File: src/rtl/stopwatch_bcd_counter_pkg.sv
// Shared types and digit limits for the stopwatch timebase and BCD counter chain.
package stopwatch_pkg;

   typedef logic [3:0] bcd_t;

   typedef enum logic [1:0] {
      IDLE  = 2'd0,
      RUN   = 2'd1,
      PAUSE = 2'd2
   } sw_state_e;

   localparam bcd_t SEC_ONES_MAX = 4'd9;
   localparam bcd_t SEC_TENS_MAX = 4'd5;
   localparam bcd_t MIN_ONES_MAX = 4'd9;
   localparam bcd_t MIN_TENS_MAX = 4'd5;

endpackage

File: src/rtl/stopwatch_bcd_counter_digit.sv
// Single BCD digit counter: counts 0..MAX on inc, wraps to 0 and flags carry.
module bcd_digit_counter
   import stopwatch_pkg::*;
#(
   parameter bcd_t MAX = 4'd9
) (
   input  logic clk,
   input  logic rst_n,
   input  logic clr,
   input  logic inc,
   output bcd_t q,
   output logic carry
);

   bcd_t q_q;
   bcd_t q_d;

   always_comb begin
      q_d = q_q;
      if (clr) begin
         q_d = '0;
      end else if (inc) begin
         q_d = (q_q >= MAX) ? '0 : q_q + 4'd1;
      end
   end

   always_ff @(posedge clk or negedge rst_n) begin
      if (!rst_n) begin
         q_q <= '0;
      end else begin
         q_q <= q_d;
      end
   end

   assign q     = q_q;
   assign carry = inc && (q_q == MAX);

endmodule

File: src/rtl/stopwatch_bcd_counter.sv
// Stopwatch timebase: one-second prescaler, start/pause/clear FSM and MM:SS BCD chain.
// Optional lap freeze of the displayed digits is built when STOPWATCH_LAP_EN is defined.
//
// state | meaning
// IDLE  | cleared, prescaler held at 0, digits 00:00
// RUN   | prescaler counting, digits advance once per TICK_DIV cycles
// PAUSE | prescaler and digits hold, fractional second kept for resume
module stopwatch_bcd_counter
   import stopwatch_pkg::*;
#(
   parameter int unsigned TICK_DIV = 100_000_000
) (
   input  logic clk,
   input  logic rst_n,
   input  logic start_stop,
   input  logic clear,
   input  logic lap,
   output bcd_t sec_ones,
   output bcd_t sec_tens,
   output bcd_t min_ones,
   output bcd_t min_tens,
   output logic running,
   output logic rollover
);

   localparam int unsigned PW = (TICK_DIV > 2) ? $clog2(TICK_DIV) : 1;
   localparam logic [PW-1:0] PRESC_MAX = PW'(TICK_DIV - 1);

   sw_state_e     state_q, state_d;
   logic [PW-1:0] presc_q, presc_d;
   logic          running_q, running_d;
   logic          rollover_q, rollover_d;
   logic          tick;

   bcd_t so_q, st_q, mo_q, mt_q;
   logic so_carry, st_carry, mo_carry, mt_carry;
   logic [15:0] live;

   assign tick = (state_q == RUN) && (presc_q == PRESC_MAX);

   always_comb begin
      state_d = state_q;
      presc_d = presc_q;
      case (state_q)
         IDLE: begin
            presc_d = '0;
            if (start_stop) state_d = RUN;
         end
         RUN: begin
            presc_d = tick ? '0 : presc_q + 1'b1;
            if (start_stop) state_d = PAUSE;
         end
         PAUSE: begin
            if (start_stop) state_d = RUN;
         end
         default: begin
            state_d = IDLE;
            presc_d = '0;
         end
      endcase
      // clear wins over any start/pause request in the same cycle
      if (clear) begin
         state_d = IDLE;
         presc_d = '0;
      end
   end

   always_comb begin
      running_d  = (state_d == RUN);
      rollover_d = mt_carry && !clear;
   end

   always_ff @(posedge clk or negedge rst_n) begin
      if (!rst_n) begin
         state_q    <= IDLE;
         presc_q    <= '0;
         running_q  <= 1'b0;
         rollover_q <= 1'b0;
      end else begin
         state_q    <= state_d;
         presc_q    <= presc_d;
         running_q  <= running_d;
         rollover_q <= rollover_d;
      end
   end

   bcd_digit_counter #(.MAX(SEC_ONES_MAX)) u_sec_ones (
      .clk(clk), .rst_n(rst_n), .clr(clear), .inc(tick),     .q(so_q), .carry(so_carry)
   );
   bcd_digit_counter #(.MAX(SEC_TENS_MAX)) u_sec_tens (
      .clk(clk), .rst_n(rst_n), .clr(clear), .inc(so_carry), .q(st_q), .carry(st_carry)
   );
   bcd_digit_counter #(.MAX(MIN_ONES_MAX)) u_min_ones (
      .clk(clk), .rst_n(rst_n), .clr(clear), .inc(st_carry), .q(mo_q), .carry(mo_carry)
   );
   bcd_digit_counter #(.MAX(MIN_TENS_MAX)) u_min_tens (
      .clk(clk), .rst_n(rst_n), .clr(clear), .inc(mo_carry), .q(mt_q), .carry(mt_carry)
   );

   assign live = {mt_q, mo_q, st_q, so_q};

`ifdef STOPWATCH_LAP_EN
   logic        frz_q, frz_d;
   logic [15:0] snap_q, snap_d;

   always_comb begin
      frz_d  = frz_q;
      snap_d = snap_q;
      if (clear) begin
         frz_d = 1'b0;
      end else if (lap && (state_q != IDLE)) begin
         frz_d = !frz_q;
         if (!frz_q) snap_d = live;
      end
   end

   always_ff @(posedge clk or negedge rst_n) begin
      if (!rst_n) begin
         frz_q  <= 1'b0;
         snap_q <= '0;
      end else begin
         frz_q  <= frz_d;
         snap_q <= snap_d;
      end
   end

   assign {min_tens, min_ones, sec_tens, sec_ones} = frz_q ? snap_q : live;
`else
   logic lap_unused;
   assign lap_unused = lap;
   assign {min_tens, min_ones, sec_tens, sec_ones} = live;
`endif

   assign running  = running_q;
   assign rollover = rollover_q;

endmodule

File: config.mk
export PLATFORM = ihp-sg13g2
export DESIGN_NAME = stopwatch_bcd_counter
export DESIGN_NICKNAME = d
export VERILOG_FILES = /design/src/rtl/stopwatch_bcd_counter_pkg.sv /design/src/rtl/stopwatch_bcd_counter_digit.sv /design/src/rtl/stopwatch_bcd_counter.sv
export SDC_FILE = /design/constraint.sdc
export NUM_CORES = 1
export LEC_CHECK = 0
export ABC_AREA = 1
export CORE_MARGIN = 20
export CORE_UTILIZATION = 60
export DETAILED_ROUTE_END_ITERATION = 16
export DONT_BUFFER_PORTS = 1
export PLACE_DENSITY_LB_ADDON = 0.2
export SLEW_MARGIN = 20
export SYNTH_ARGS = -nofsm -noshare
export SYNTH_HDL_FRONTEND = slang
export SYNTH_HIERARCHICAL = 1
export SYNTH_SLANG_ARGS = --single-unit
File: constraint.sdc
create_clock -name clk -period 2.7 [get_ports clk]
set_input_delay 0.135 -clock clk [delete_from_list [all_inputs] [get_ports clk]]
set_output_delay 0.135 -clock clk [all_outputs]
set_load 0.02 [all_outputs]
==> flow_summary.ini <==
[layout]
antenna_cells = 0
synthToLayoutAreaGrowth_pct = 4.04
fill_cells = 376
final_util_pct = 65.0
fin_area_um2 = 4620
nets = 340
drive_gt1_share_pct = 12.2

[timing]
maxSlewHeadroom_pct = 86.1
hold_viol = 0
finalSetupTns_ns = 0
skew_ns = 0.00407
slew_viol_final = 0
rsz0062_at_grt = false
fanout_violations = 0
fmax_ghz = 0.448
period_share_pct = 82.7
tightest_slew_ns = 0.349
setup_viol_count_final = 0
fin_crit_ns = 2.23

[detailed_routing]
drc = 0
wl_metal2_mm = 3.81
routedWlPerCell_um = 19.8
route.metal4.wl_um = 134
vias = 1993
final_antenna_net_count = 0
wl_metal3_mm = 2.74
drt_iter0_markers = 124
firstDrtPassIters = 4
drt_wl_total_mm = 6.69
vias_per_cell = 5.91

[clock_tree]
ctsRootBufferMaster = buf_4
clk_path_buf_depth = 2
cts_tree = done
clk_latency_ns = 0.23
cts_made_buffers = 9
clkTransAtPathRegs_ns = 0.05
ctsResizeCount = 0
cts.sinks = 44
h-tree-depth = 3
cts_setup_buffers = 0

[power_and_ir_drop]
power_leakage_nw = 171
peakVddDrop_mv = 3.75
power_density_nw_per_um2 = 267

[setup_path]
r2r-start = presc_q[22]
cp-end-kind = flip-flop
cp_max_fo = 5
r2r_cells = 12
crit_arrival_ns = 2.35
worst-setup-path-type = flip-flop to flip-flop
r2r_end = rollover
required_ns = 2.81
rrSetupSlack_ns = 0.47
startpoint_type = flip-flop

[logic_synthesis]
synth_comb_area_leader = simple AND/OR/NAND/NOR gates
synth_most_common_cell = nand2_1
yosysTopAreaCell = dfrbpq_1
syn-cell-area_um2 = 4440
synthMuxAreaShare_pct = 0
synthSimpleGateAreaFrac_pct = 37.2
synth_nets = 328
avgSynthCellArea_um2 = 13.8
yosysSeqAreaShare_pct = 48.5
synth_compound_area_share_pct = 6.13
synth_area_leaders = dfrbpq_1 49%, nand2_1 12%, nand3_1 5.9%
synth_commonest_cells = 74 x nand2_1, 45 x inv_1, 44 x dfrbpq_1
synth_cells = 323
yosysUniqueCellTypes = 23
ys_warn_count = 7
synthFlopType = dfrbpq_1
yosys_register_bits = 44
yosysTopAreaCellShare_pct = 48.5
synth_xor_area_share_pct = 0.654

[place]
port_buffers = 0
post_dp_cell_area_um2 = 4420
hpwlAfterDp_mm = 4.80
place_congestion = 0.480

[floorplan]
chipWidth_um = 126
rows = 22
core_area_um2 = 7110
num_io_pins = 23
well_tap_count = 0
initial_core_util_pct = 62.5
die_y_um = 126
dieArea_um2 = 15900

[flow_run]
maxCapViolCount = 0

[global_route]
grt_pass1_wl_mm = 11.1
grt.overflow.total = 0
grt_max_degree = 45
grt_util_all_layers_pct = 6.09
grt_pass1_vias = 1905
antenna_found_initial = 0

[status]
status = complete, no violations

[hold_path]
worstHoldPathType = primary input to asynchronous set/reset pin
[how the worst max path moves through the flow]
stage	from	end	slack [ns]	depth (start not counted)
2_1_floorplan	state_q[0]	rollover	0.81	14
3_3_place_gp	presc_q[22]	rollover	0.50	12
3_5_place_dp	presc_q[22]	rollover	0.48	12
4_1_cts	presc_q[22]	rollover	0.46	12
5_1_grt	presc_q[22]	rollover	0.20	12
6_report	presc_q[22]	rollover	0.47	12
[critical path: stages, from the launching register on]
cell      delay, ns
dfrbpq_1       0.22
nand4_1        0.21
nor4_1         0.20
and2_1         0.18
inv_1          0.05
nor4_1         0.25
nand2_1        0.10
nor3_1         0.20
inv_1          0.07
nor4_1         0.31
nand2_1        0.11
nor3_1         0.09
nor2b_1        0.11
[area by class of cell]
| type | instances | area (µm²) | area share (%) |
|---|---|---|---|
| timing repair buffer | 8 | 85.3 | 1.85 |
| clock inverter | 4 | 21.8 | 0.471 |
| inverter | 47 | 259 | 5.61 |
| clock buffer | 9 | 131 | 2.83 |
| multi-input combinational | 223 | 1950 | 42.3 |
| sequential | 44 | 2160 | 46.6 |
| tie | 2 | 14.5 | 0.314 |
[logic make-up (layout without fill, tap and decap cells)]
logic type,count (synthesis),in the layout
other,2,2
DFF,44,44
and+or+nand+nor,191,191
xor gates and xnor gates,2,2
buffers and inverters,54,68
AOI/OAI and AO/OA,30,30
[metrics by stage]
step	setup WS [ns]	power [W]	instances	hold slack, ns
floorplan	0.810	0.000963	323	0.188
global placement	0.496	0.000972	321	0.197
detailed placement	0.484	0.000973	321	0.199
CTS	0.456	0.00124	336	0.0173
global route	0.201	0.00127	337	0.000773
finish	0.468	0.00123	337	0.00445
[metal layers]
metal	part of all wire (%)	vias up	global-route usage, %
Metal1	-	1078	-
Metal2	57	875	16.6
Metal3	41	40	8.77
Metal4	2.0	0	0
Metal5	0	-	0
[report_power, final]
group / internal [W] / switching [W]
clock network: 0.000127 / 0.000143
logic: 0.0000199 / 0.0000256
registers: 0.000897 / 0.0000217
[cells in the final DEF, fill, tap and decap left out]
cell type / netlist / routed
xnor2_1: 2 / 2
nor2_2: 20 / 20
inv_2: 2 / 2
nor2_1: 31 / 31
nand3_1: 29 / 29
nor3_1: 10 / 10
and2_1: 1 / 1
tielo: 2 / 2
dfrbpq_1: 44 / 44
o21ai_1: 17 / 17
nand2_2: 3 / 3
nand2b_2: 4 / 4
nor3_2: 3 / 3
buf_4: 1 / 9
nand4_1: 4 / 4
nor2b_1: 5 / 5
nand2_1: 74 / 74
nand3b_1: 2 / 2
buf_1: 6 / 5
and3_1: 1 / 1
inv_1: 45 / 49
a21oi_1: 13 / 13
nor4_1: 4 / 4
dlygate4sd3_1: 0 / 3
[flip-flops by register name (all words and copies together) (netlist names)]
register	flops
state_q	2
u_min_tens/q	3
u_sec_tens/q	3
rollover	1
u_min_ones/q	4
presc_q	27
u_sec_ones/q	4
[repair_timing]
action | CTS | global route
hold buffers | 2 | 1
endpoints found under the setup margin | 0 | 0
endpoints found under the hold margin | 2 | 2
No activity file was read; power rests on OpenSTA's default activity.
